[src/rtl/video_source_arbiter.sv]
// -----------------------------------------------------------------------------
// video_source_arbiter
//   Selects one of three pixel sources (or black) for a single video sink.
//   Source changes requested on SrcSelect take effect only at a frame
//   boundary, so the sink never sees a frame stitched from two sources.
//
//   Optional feature (macro VIDEO_SRC_SWITCH_BLANK_EN): every source change
//   inserts one full black frame before the new source is granted.
//
// Parameters
//   H_ACTIVE       pixels per line
//   V_ACTIVE       lines per frame
// Ports
//   Clock          system clock, rising edge
//   Reset          synchronous, active-high reset
//   VideoReady     sink accepts the pixel on Video this cycle
//   SrcSelect      requested source (0..2 = Src0..Src2, 3 = black)
//   SrcNVideo      per-source 24-bit {R,G,B} pixel
//   SrcNReady      per-source pixel-advance strobe (combinational)
//   Video          pixel presented to the sink (combinational)
//   ActiveSrc      source currently granted
//   FrameStart     first pixel of a frame accepted this cycle (combinational)
//   SwitchPending  a source change is requested but not yet applied
// -----------------------------------------------------------------------------
module video_source_arbiter #(
    parameter int unsigned H_ACTIVE = 800,
    parameter int unsigned V_ACTIVE = 600
) (
    input  logic        Clock,
    input  logic        Reset,
    input  logic        VideoReady,
    input  logic [1:0]  SrcSelect,
    input  logic [23:0] Src0Video,
    input  logic [23:0] Src1Video,
    input  logic [23:0] Src2Video,
    output logic        Src0Ready,
    output logic        Src1Ready,
    output logic        Src2Ready,
    output logic [23:0] Video,
    output logic [1:0]  ActiveSrc,
    output logic        FrameStart,
    output logic        SwitchPending
);

    localparam int unsigned COL_W = (H_ACTIVE > 1) ? $clog2(H_ACTIVE) : 1;
    localparam int unsigned ROW_W = (V_ACTIVE > 1) ? $clog2(V_ACTIVE) : 1;
    localparam int unsigned PIX_W = 24;

    logic [COL_W-1:0] col_q, col_d;
    logic [ROW_W-1:0] row_q, row_d;
    logic [1:0]       active_q, active_d;
    logic             last_col, last_row, eof;
    logic             run;

    assign last_col = (col_q == COL_W'(H_ACTIVE - 1));
    assign last_row = (row_q == ROW_W'(V_ACTIVE - 1));
    assign eof      = VideoReady && last_col && last_row;

`ifdef VIDEO_SRC_SWITCH_BLANK_EN
    typedef enum logic {
        RUN   = 1'b0,
        BLANK = 1'b1
    } state_t;

    state_t state_q, state_d;

    assign run = (state_q == RUN);

    // State register
    always_ff @(posedge Clock) begin
        if (Reset) begin
            state_q <= RUN;
        end else begin
            state_q <= state_d;
        end
    end

    // Next state and grant update: a change first enters a black frame,
    // and the grant is reloaded from SrcSelect at the end of that frame.
    always_comb begin
        state_d  = state_q;
        active_d = active_q;
        if (eof) begin
            case (state_q)
                RUN: begin
                    if (SrcSelect != active_q) begin
                        state_d = BLANK;
                    end
                end
                BLANK: begin
                    active_d = SrcSelect;
                    state_d  = RUN;
                end
                default: state_d = RUN;
            endcase
        end
    end
`else
    assign run = 1'b1;

    // Grant update: only at end-of-frame, and only if still requested then
    always_comb begin
        active_d = active_q;
        if (eof && (SrcSelect != active_q)) begin
            active_d = SrcSelect;
        end
    end
`endif

    // Raster position, advancing once per accepted pixel
    always_comb begin
        col_d = col_q;
        row_d = row_q;
        if (VideoReady) begin
            if (last_col) begin
                col_d = '0;
                row_d = last_row ? '0 : row_q + ROW_W'(1);
            end else begin
                col_d = col_q + COL_W'(1);
            end
        end
    end

    // Counter and grant registers
    always_ff @(posedge Clock) begin
        if (Reset) begin
            col_q    <= '0;
            row_q    <= '0;
            active_q <= 2'd0;
        end else begin
            col_q    <= col_d;
            row_q    <= row_d;
            active_q <= active_d;
        end
    end

    // Zero-latency pixel mux; black for source 3 or during a blank frame
    always_comb begin
        Video = '0;
        if (run) begin
            case (active_q)
                2'd0:    Video = Src0Video;
                2'd1:    Video = Src1Video;
                2'd2:    Video = Src2Video;
                default: Video = PIX_W'(0);
            endcase
        end
    end

    assign Src0Ready     = VideoReady && !Reset && run && (active_q == 2'd0);
    assign Src1Ready     = VideoReady && !Reset && run && (active_q == 2'd1);
    assign Src2Ready     = VideoReady && !Reset && run && (active_q == 2'd2);
    assign FrameStart    = VideoReady && !Reset && (col_q == '0) && (row_q == '0);
    assign SwitchPending = !run || (SrcSelect != active_q);
    assign ActiveSrc     = active_q;

endmodule

[config.mk]
export PLATFORM = ihp-sg13g2
export DESIGN_NAME = video_source_arbiter
export DESIGN_NICKNAME = d
export VERILOG_FILES = /design/src/rtl/video_source_arbiter.sv
export SDC_FILE = /design/constraint.sdc
export NUM_CORES = 1
export LEC_CHECK = 0
export BUFFER_PORTS_ARGS = -buffer_cell sg13g2_buf_4
export CAP_MARGIN = 20
export CORE_MARGIN = 20
export CORE_UTILIZATION = 43
export CTS_CLUSTER_SIZE = 5
export DETAILED_ROUTE_END_ITERATION = 10
export MAX_ROUTING_LAYER = Metal4
export PLACE_DENSITY = 0.76
export SETUP_SLACK_MARGIN = 0.4
export SLEW_MARGIN = 5
export SYNTH_ARGS = -nofsm -noshare
export SYNTH_HDL_FRONTEND = slang
export SYNTH_SLANG_ARGS = --single-unit
[constraint.sdc]
create_clock -name Clock -period 1.1 [get_ports Clock]
set_input_delay 0.055 -clock Clock [delete_from_list [all_inputs] [get_ports Clock]]
set_output_delay 0.055 -clock Clock [all_outputs]
set_load 0.1 [all_outputs]
==> results of run 1 <==
-- area by class of cell --
type                       count  share of cell area
timing repair buffer         161               0.443
multi-input combinational    197               0.328
sequential                    22               0.180
tie                           22              0.0260
clock buffer                   6              0.0130
inverter                       7             0.00858
clock inverter                 2             0.00178
-- where the power goes --
group	total, mW	internal [mW]	switching (mW)
clock	0.372	0.183	0.188
combinational	0.560	0.272	0.288
sequential	1.09	1.09	0.00302
total	2.03	1.55	0.479
-- metal layers --
layer / global-route usage / part of all wire
Metal5: - / 0
Metal4: 0 / 0.026
Metal3: 0.150 / 0.47
Metal2: 0.220 / 0.50
-- final timing paths --
| check | depth (start not counted) | slack, ps | to | from |
|---|---|---|---|---|
| worst min register to register | 2 | 350 | row_q[4] | row_q[4] |
| worst max register to register | 5 | 20 | row_q[7] | col_q[3] |
| worst max-delay path | 6 | -30 | Video[22] | ActiveSrc[0] |
| worst min-delay path | 2 | 20 | col_q[7] | Reset |
-- worst max-delay path, cell delays in order, from the launching register on --
cell      delay [ps]
dfrbpq_2         230
buf_8            110
buf_8             80
and2_1            90
a21oi_1           40
o21ai_1          180
buf_8            160
-- repair_timing --
item	in CTS	in global routing
setup endpoints to repair	52	51
setup buffers	11	12
pin swaps	34	26
resized for setup	83	37
-- flip-flops by register name (all words and copies together) (netlist names) --
name	count
col_q	10
row_q	10
ActiveSrc	2
-- layout by cell type, fill, tap and decap left out, types with 5 or more instances in the layout --
| cell | instances |
|---|---|
| inv_1 | 7 |
| tiehi | 22 |
| buf_8 | 49 |
| xnor2_1 | 5 |
| a21oi_2 | 7 |
| buf_4 | 84 |
| dfrbpq_2 | 14 |
| xor2_1 | 7 |
| or3_1 | 6 |
| a21oi_1 | 29 |
| nand4_1 | 12 |
| nand2_1 | 24 |
| buf_2 | 11 |
| buf_1 | 19 |
| and2_1 | 27 |
| nand2_2 | 8 |
| nor2_1 | 8 |
| o21ai_1 | 36 |
| nand3_1 | 6 |
| dfrbpq_1 | 8 |
-- logic make-up (layout without fill, tap and decap cells) --
kind of cell	count (synthesis)	count (layout)	synth area share
xor+xnor	12	12	0.0538
compound gates	73	73	0.205
simple gates	112	112	0.319
flops	22	22	0.333
buf+inv	27	176	0.0868
other cells	1	22	0.00224
==> impl_metrics.py, run 1 <==
metrics = {
    "clock_tree": {
        "cts_root_buf": "buf_4",
        "cts_sinks": 22,
        "clk_pin_slew_ps": 40,
        "ctsHoldBuffers": 0,
        "clockBufferDepth": 2,
        "cts_tree": "done",
        "clk_latency_ps": 190,
        "htree_levels": 2,
        "cts_inserted_buffers": 5,
    },
    "timing": {
        "drv_fanout": 0,
        "setup_viol": 4,
        "max_freq_mhz": 885,
        "layout_setup_ws_ps": -30.6,
        "fin_crit_sh": 1.03,
        "slew_headroom": 0.912,
        "tightestPinTransition_ps": 221,
        "hold_viol": 0,
        "fin_crit_ps": 1130,
        "clock_skew_ps": 5.89,
        "rsz0062_at_grt": "true",
        "slew_violations": 0,
        "hold_ws_ps": 15.8,
        "setup_tns_ps": -79.7,
    },
    "pwr": {
        "power_leakage_nw": 140,
        "p_total_mw": 2.03,
        "power_density_mw_per_mm2": 330,
        "ir_drop_v": 0.00706,
    },
    "layout": {
        "antenna_cells": 0,
        "drive_gt1_frac": 0.460,
        "multi_input_area_sq_mm": 0.00201,
        "instances_no_fill": 417,
        "nets": 493,
        "synthToLayoutAreaGrowth_pct": 89.2,
        "fin_util": 0.854,
        "fillers": 263,
        "final_area_sq_mm": 0.00613,
        "ff_latch_area_sq_mm": 0.00110,
    },
    "critical_path": {
        "end_kind": "output pin",
        "crit_required_ps": 1040,
        "arrival_ps": 1080,
        "setup.worst_path.start_class": "register",
        "path_class": "reg -> out",
        "cp_max_fo": 7,
    },
    "route": {
        "vias_per_cell": 5.74,
        "drt-total-wl_um": 12000,
        "wl_metal3_um": 5680,
        "wl_per_cell_um": 28.8,
        "metal4_length_um": 314,
        "final_antenna_net_count": 0,
        "drc_errors": 0,
        "dr.pass1.iters": 4,
        "drt-initial-drc-count": 133,
        "vias": 2395,
        "drt-metal2-wl_um": 6000,
    },
    "placement": {
        "dp_hpwl_um": 8450,
        "pre_cts_slack_ps": -5.83,
        "placed_area_sq_mm": 0.00503,
        "port_buffers": 107,
        "place_congestion": 0.739,
        "place_inst": 386,
    },
    "global_routing": {
        "antenna_found_initial": 0,
        "grt_usage": 0.126,
        "grt_max_degree": 9,
        "gr-total-overflow": 0,
        "grt_pass1_vias": 2204,
        "grt_pass1_wl_um": 16000,
    },
    "logic_synthesis": {
        "synth_cell_types": 27,
        "ys.flop_type": "dfrbpq_1",
        "ys_seq_elements": 22,
        "synthTopCellsByCount": "36 x a21oi_1, 36 x o21ai_1, 32 x nand2_1",
        "syn_area_per_cell_sq_um": 13.1,
        "synth_top_area_share": 0.333,
        "synthTopCellsByArea": "dfrbpq_1 33%, a21oi_1 10%, o21ai_1 10%",
        "ys_warn_count": 1,
        "synth-seq-area-share": 0.333,
        "synthesis.area_sq_mm": 0.00324,
        "syn_inst": 247,
        "synth_top_area_cell": "dfrbpq_1",
    },
    "hold_path": {
        "hold_class": "in -> reg",
    },
    "die": {
        "core_area_sq_mm": 0.00719,
        "taps": 0,
        "initial_utilization": 0.451,
        "rows": 22,
        "die_area_sq_mm": 0.0161,
        "die_y_um": 127,
        "pin_count": 108,
        "die_w_um": 127,
    },
    "outcome": {
        "status": "complete, but fails checks",
        "violations": "negative setup slack",
    },
    "job": {
        "drv_cap": 0,
    },
}
Power figures use the tool's default switching activity.
==> run 2, diff against run 1 <==
--- a/config.mk
+++ b/config.mk
@@ -8,11 +8,11 @@
 export BUFFER_PORTS_ARGS = -buffer_cell sg13g2_buf_4
 export CAP_MARGIN = 20
 export CORE_MARGIN = 20
-export CORE_UTILIZATION = 43
+export CORE_UTILIZATION = 42
 export CTS_CLUSTER_SIZE = 5
 export DETAILED_ROUTE_END_ITERATION = 10
 export MAX_ROUTING_LAYER = Metal4
-export PLACE_DENSITY = 0.76
+export PLACE_DENSITY = 0.75
 export SETUP_SLACK_MARGIN = 0.4
 export SLEW_MARGIN = 5
 export SYNTH_ARGS = -nofsm -noshare
==> impl_metrics.py, run 2 (synthesized netlist as in run 1, its figures left out) <==
metrics = {
    "timing": {
        "tightestPinTransition_ps": 185,
        "layout_setup_ws_ps": -43.0,
        "clock_skew_ps": 5.52,
        "fin_crit_sh": 1.04,
        "setup_viol": 2,
        "slew_violations": 0,
        "max_freq_mhz": 875,
        "slew_headroom": 0.926,
        "fin_crit_ps": 1140,
        "rsz0062_at_grt": "true",
        "drv_fanout": 0,
        "hold_viol": 0,
    },
    "placement": {
        "place_inst": 387,
        "dp_hpwl_um": 8700,
        "pre_cts_slack_ps": 45.8,
        "place_congestion": 0.641,
        "port_buffers": 107,
    },
    "critical_path": {
        "arrival_ps": 1090,
        "end_kind": "output pin",
        "reg2reg_depth": 6,
        "path_class": "reg -> out",
        "r2r_slack_ps": 50,
        "cp_max_fo": 8,
        "crit_required_ps": 1040,
        "crit_path_start": "ActiveSrc[0]",
        "worstSetupEndpoint": "Video[13]",
        "r2r-start": "col_q[2]",
        "r2r-end": "col_q[9]",
        "setup.worst_path.start_class": "register",
    },
    "layout": {
        "antenna_cells": 0,
        "final_common_cell": "buf_4",
        "final_cell_mix": "83 x buf_4, 42 x buf_8, 36 x a21oi_1, 36 x o21ai_1, 33 x buf_1",
        "fin_util": 0.839,
        "instances_no_fill": 428,
        "nets": 504,
        "synthToLayoutAreaGrowth_pct": 88.2,
        "drive_gt1_frac": 0.423,
    },
    "clock_tree": {
        "clockBufferDepth": 2,
        "cts_root_buf": "buf_4",
        "cts_tree": "done",
        "clk_latency_ps": 190,
        "cts_sinks": 22,
        "cts_inserted_buffers": 5,
        "clk_pin_slew_ps": 40,
        "htree_levels": 2,
        "ctsHoldBuffers": 0,
    },
    "outcome": {
        "violations": "negative setup slack",
        "status": "complete, but fails checks",
    },
    "route": {
        "vias_per_cell": 5.50,
        "dr.pass1.iters": 4,
        "drt-initial-drc-count": 92,
        "wl_per_cell_um": 27.5,
        "drt-total-wl_um": 11800,
        "drc_errors": 0,
        "vias": 2355,
        "final_antenna_net_count": 0,
    },
    "die": {
        "initial_utilization": 0.446,
        "die_y_um": 128,
        "pin_count": 108,
        "rows": 22,
        "core_area_sq_mm": 0.00726,
        "die_w_um": 128,
        "taps": 0,
        "die_area_sq_mm": 0.0163,
    },
    "global_routing": {
        "antenna_found_initial": 0,
        "grt_pass1_wl_um": 16900,
        "grt_pass1_vias": 2351,
        "gr-total-overflow": 0,
        "grt_max_degree": 9,
        "grt_usage": 0.129,
    },
    "hold_path": {
        "hold_class": "in -> reg",
        "holdPathStages": 2,
    },
    "pwr": {
        "power_leakage_nw": 148,
        "ir_drop_v": 0.0204,
        "p_total_mw": 2.01,
        "power_density_mw_per_mm2": 330,
    },
    "job": {
        "drv_cap": 0,
    },
}
## run 2: cell types whose count changed in the layout (fill, tap and decap cells not counted), sizes merged
| cell | previous run | this run |
|---|---|---|
| buf | 167 | 178 |
## run 2: timing repair
item	in CTS	in global routing
cloned	0	0
gates resized for setup	79	22
setup endpoints to repair	52	51
setup buffers	26	7
pin swaps	37	14
## run 2: where the power goes
| group | internal [mW] | switching [mW] | total, mW |
|---|---|---|---|
| registers | 1.09 | 0.00313 | 1.09 |
| clock network | 0.183 | 0.190 | 0.373 |
| logic | 0.261 | 0.283 | 0.544 |
## run 2: worst min path at each step
stage                            start           end  slack [ps]
final                            Reset      col_q[1]          30
after global routing             Reset      col_q[6]          30
after CTS                        Reset      col_q[0]          30
after detailed placement         Reset      col_q[0]         230
after global placement           Reset      col_q[0]         220
after floorplan           SrcSelect[0]  ActiveSrc[0]         160
## run 2: cell type report
cell class / count / area (sq um)
Multi-Input combinational cell: 197 / 1980
Clock buffer: 6 / 79.8
Timing Repair Buffer: 172 / 2720
Sequential cell: 22 / 1100
Tie cell: 22 / 160
Fill cell: 259 / 1170
Clock inverter: 2 / 10.9
Inverter: 7 / 49.0
## run 2: stage by stage
step / hold slack, ps / instance area (sq um) / setup TNS [ps]
2_1_floorplan: 164 / 3620 / -8490
3_3_place_gp: 217 / 5050 / 0
3_5_place_dp: 225 / 5050 / 0
4_1_cts: 25.6 / 5900 / 0
5_1_grt: 28.2 / 6100 / -773
6_report: 25.7 / 6100 / -71.8
## run 2: routing by layer
layer	wire length, um	global-route usage	vias to the layer above
Metal5	0	-	-
Metal4	362	0	0
Metal3	5690	0.155	51
Metal2	5700	0.225	1092
Metal1	-	-	1212
## run 2: critical path: stages (launching register included)
cell      delay [ps]
dfrbpq_2         210
buf_2             90
inv_4             40
buf_4            110
a21oi_1           90
o21ai_1          180
buf_8            160
==> run 3, diff against run 2 <==
--- a/config.mk
+++ b/config.mk
@@ -5,6 +5,7 @@
 export SDC_FILE = /design/constraint.sdc
 export NUM_CORES = 1
 export LEC_CHECK = 0
+export ABC_AREA = 1
 export BUFFER_PORTS_ARGS = -buffer_cell sg13g2_buf_4
 export CAP_MARGIN = 20
 export CORE_MARGIN = 20
@@ -12,7 +13,7 @@
 export CTS_CLUSTER_SIZE = 5
 export DETAILED_ROUTE_END_ITERATION = 10
 export MAX_ROUTING_LAYER = Metal4
-export PLACE_DENSITY = 0.75
+export PLACE_DENSITY = 0.77
 export SETUP_SLACK_MARGIN = 0.4
 export SLEW_MARGIN = 5
 export SYNTH_ARGS = -nofsm -noshare
==> impl_metrics.py, run 3 <==
metrics = {
    "placement": {
        "place_inst": 396,
        "port_buffers": 107,
        "placed_area_sq_mm": 0.00485,
        "place_congestion": 0.862,
        "dp_hpwl_um": 8490,
    },
    "outcome": {
        "lastStage": "global routing",
        "error": "[ERROR DPL-0038] Utilization greater than 100%, impossible to legalize",
        "status": "did not finish",
    },
    "logic_synthesis": {
        "synthTopCellsByArea": "dfrbpq_1 37%, nand2_1 22%, nand3_1 9.0%",
        "syn_inst": 253,
        "ys_seq_elements": 22,
        "ys_warn_count": 1,
        "synth_cell_types": 22,
        "synth-seq-area-share": 0.368,
        "synth_top_area_cell": "dfrbpq_1",
        "yosysMostFrequentCell": "nand2_1",
        "synth_top_area_share": 0.368,
        "synthesis.area_sq_mm": 0.00293,
        "syn_area_per_cell_sq_um": 11.6,
        "synthTopCellsByCount": "90 x nand2_1, 31 x nor2_1, 29 x nand3_1",
        "ys.flop_type": "dfrbpq_1",
    },
    "die": {
        "initial_utilization": 0.444,
        "rows": 21,
        "pin_count": 108,
        "die_y_um": 123,
        "die_w_um": 123,
    },
    "clock_tree": {
        "cts_inserted_buffers": 5,
        "clockBufferDepth": 2,
        "htree_levels": 2,
        "cts_root_buf": "buf_4",
        "cts_sinks": 22,
    },
    "timing": {
        "worstEndpointGrtRepair": "ActiveSrc[0]$_SDFFE_PP0P_/D",
        "worst-ep-kind": "register data pin",
    },
    "global_routing": {
        "grt_max_degree": 9,
    },
}
## run 3: cell types whose count changed after synthesis, sizes merged, moves of 9 or more
cell   change
nand2     +60
a21oi     -33
o21ai     -33
and2      -28
nor2      +25
nand3     +23
nor3      +15
inv       +14
buf       -13
nand4      -9
## run 3: kinds of logic after synthesis
group,after synthesis,synth area share
and+or+nand+nor,193,0.539
DFF,22,0.368
other,1,0.00248
buffers and inverters,28,0.0570
AOI/OAI and AO/OA,6,0.0186
xor gates and xnor gates,3,0.0149
## run 3: repair_timing
| action | CTS |
|---|---|
| gates resized for setup | 123 |
| setup endpoints to repair | 49 |
| setup buffers | 55 |
| hold buffers | 0 |
| pin swaps | 43 |
## run 3: per-stage QoR
stage	hold WS, ps	util	setup slack (ps)	TNS (ps)
2_1_floorplan	114	-	-233	-5540
3_3_place_gp	235	0.735	48.5	0
3_5_place_dp	238	0.735	10.4	0
4_1_cts	29.3	0.925	17.4	0
==> run 4, diff against run 3 <==
--- a/config.mk
+++ b/config.mk
@@ -9,12 +9,9 @@
 export BUFFER_PORTS_ARGS = -buffer_cell sg13g2_buf_4
 export CAP_MARGIN = 20
 export CORE_MARGIN = 20
-export CORE_UTILIZATION = 42
-export CTS_CLUSTER_SIZE = 5
+export CORE_UTILIZATION = 27
 export DETAILED_ROUTE_END_ITERATION = 10
-export MAX_ROUTING_LAYER = Metal4
-export PLACE_DENSITY = 0.77
-export SETUP_SLACK_MARGIN = 0.4
+export PLACE_DENSITY_LB_ADDON = 0.15
 export SLEW_MARGIN = 5
 export SYNTH_ARGS = -nofsm -noshare
 export SYNTH_HDL_FRONTEND = slang
==> constraint.sdc (replaced) <==
create_clock -name Clock -period 1.4 [get_ports Clock]
set_input_delay 0.07 -clock Clock [delete_from_list [all_inputs] [get_ports Clock]]
set_output_delay 0.07 -clock Clock [all_outputs]
set_load 0.1 [all_outputs]
==> impl_metrics.py, run 4 <==
metrics = {
    "pwr": {
        "power_leakage_nw": 361,
        "ir_drop_v": 0.00460,
        "power_density_mw_per_mm2": 315,
    },
    "die": {
        "initial_utilization": 0.287,
        "rows": 26,
        "taps": 0,
        "die_area_sq_mm": 0.0208,
        "core_area_sq_mm": 0.0102,
        "die_y_um": 144,
        "pin_count": 108,
        "die_w_um": 144,
    },
    "global_routing": {
        "grt_pass1_vias": 1969,
        "grt_pass1_wl_um": 14500,
        "gr-total-overflow": 0,
        "grtUsagemetal4": 0,
        "grt_usage": 0.0626,
        "grt_max_degree": 9,
        "grt.busiest_layer": "Metal2",
        "grtUsagemetal3": 0.0780,
        "antenna_found_initial": 0,
        "gr-usage-metal2": 0.186,
    },
    "logic_synthesis": {
        "syn_area_per_cell_sq_um": 11.6,
        "syn_inst": 253,
        "synth_cell_types": 22,
        "ys.flop_type": "dfrbpq_1",
        "synth-seq-area-share": 0.368,
        "synth_top_area_cell": "dfrbpq_1",
        "ys_seq_elements": 22,
        "synth_top_area_share": 0.368,
        "synthTopCellsByArea": "dfrbpq_1 37%, nand2_1 22%, nand3_1 9.0%",
        "ys_warn_count": 1,
        "synthTopCellsByCount": "90 x nand2_1, 31 x nor2_1, 29 x nand3_1",
        "yosysMostFrequentCell": "nand2_1",
        "synthesis.area_sq_mm": 0.00293,
    },
    "timing": {
        "hold_viol": 0,
        "fin_crit_ps": 1230,
        "fin_crit_sh": 0.879,
        "rsz0062_at_grt": "false",
        "layout_setup_ws_ps": 169,
        "setup_tns_ps": 0,
        "slew_headroom": 0.901,
        "setup_viol": 0,
        "tightestPinTransition_ps": 248,
        "slew_violations": 0,
        "clock_skew_ps": 3.64,
        "drv_fanout": 0,
        "max_freq_mhz": 812,
    },
    "clock_tree": {
        "cts_sinks": 22,
        "htree_levels": 2,
        "clk_latency_ps": 190,
        "cts-resized-gates": 0,
        "clockBufferDepth": 2,
        "ctsHoldBuffers": 0,
        "clk_pin_slew_ps": 50,
        "postCtsSetupBuffers": 0,
        "cts_inserted_buffers": 5,
        "cts_root_buf": "buf_4",
        "cts_tree": "done",
    },
    "job": {
        "drv_cap": 0,
    },
    "placement": {
        "dp_hpwl_um": 8350,
        "place_congestion": 0.579,
        "pre_cts_slack_ps": 186,
        "port_buffers": 107,
    },
    "route": {
        "dr.pass1.iters": 6,
        "drt-total-wl_um": 9450,
        "drt-initial-drc-count": 62,
        "vias": 1937,
        "vias_per_cell": 4.90,
        "final_antenna_net_count": 0,
        "wl_per_cell_um": 23.9,
        "drc_errors": 0,
    },
    "layout": {
        "final_cell_mix": "112 x buf_4, 90 x nand2_1, 29 x nand3_1",
        "final_common_cell": "buf_4",
        "nets": 471,
        "fin_util": 0.470,
        "fillers": 668,
        "antenna_cells": 0,
        "synthToLayoutAreaGrowth_pct": 63.7,
        "drive_gt1_frac": 0.329,
    },
    "critical_path": {
        "setup.worst_path.start_class": "register",
        "arrival_ps": 1160,
        "end_kind": "output pin",
        "cp_max_fo": 8,
        "path_class": "reg -> out",
        "crit_required_ps": 1330,
    },
    "hold_path": {
        "hold_class": "in -> reg",
    },
    "outcome": {
        "status": "finished, final reports clean",
    },
}
run 4: cell counts after synthesis:
No cell type changed its count.
run 4: path summary, 6_finish.rpt:
kind,from,slack (ps),cells past startpoint,to
worst max-delay path,ActiveSrc[0],170,6,Video[16]
worst min-delay path,Reset,30,2,row_q[7]
worst max register to register,col_q[0],180,7,row_q[9]
worst min register to register,row_q[7],310,2,row_q[7]
run 4: report_power, final:
group	switching [mW]	internal, mW
Clock	0.147	0.144
Sequential	0.00240	0.853
Combinational	0.204	0.159
Total	0.353	1.16
run 4: metal layers:
metal   wire length (um)  vias to the layer above
Metal5                 0                        -
Metal4               151                        0
Metal3              3190                       18
Metal2              6110                      835
Metal1                 -                     1084
run 4: through the flow:
step           total power [mW]  instances  hold WS (ps)  instance area (sq um)
4_1_cts                    1.52        395          29.1                   4790
3_3_place_gp               1.23        387           242                   4700
3_5_place_dp               1.23        387           239                   4700
6_report                   1.51        395          34.6                   4790
2_1_floorplan              1.05        274           129                   3100
5_1_grt                    1.56        395          24.9                   4790
run 4: area by class of cell:
class,instances,area [sq um],area share
clock buffers,6,79.8,0.0167
inverters,21,116,0.0242
repair buffers,120,1650,0.344
flip-flops and latches,22,1080,0.226
tie cells,22,160,0.0333
clock inverters,2,10.9,0.00227
multi-input cells,202,1700,0.354
run 4: logic make-up after synthesis:
| logic type | synth area share |
|---|---|
| AO/OA/AOI/OAI | 0.0186 |
| XOR/XNOR | 0.0149 |
| buffers and inverters | 0.0570 |
| flip-flops | 0.368 |
| other | 0.00248 |
| AND/OR/NAND/NOR | 0.539 |
run 4: worst max-delay path, stage by stage (launching register included):
cell and delay [ps]:
dfrbpq_2 230, inv_1 60, nor2_2 130, buf_1 210, nand2_1 100, nand3_1 60
buf_4 170
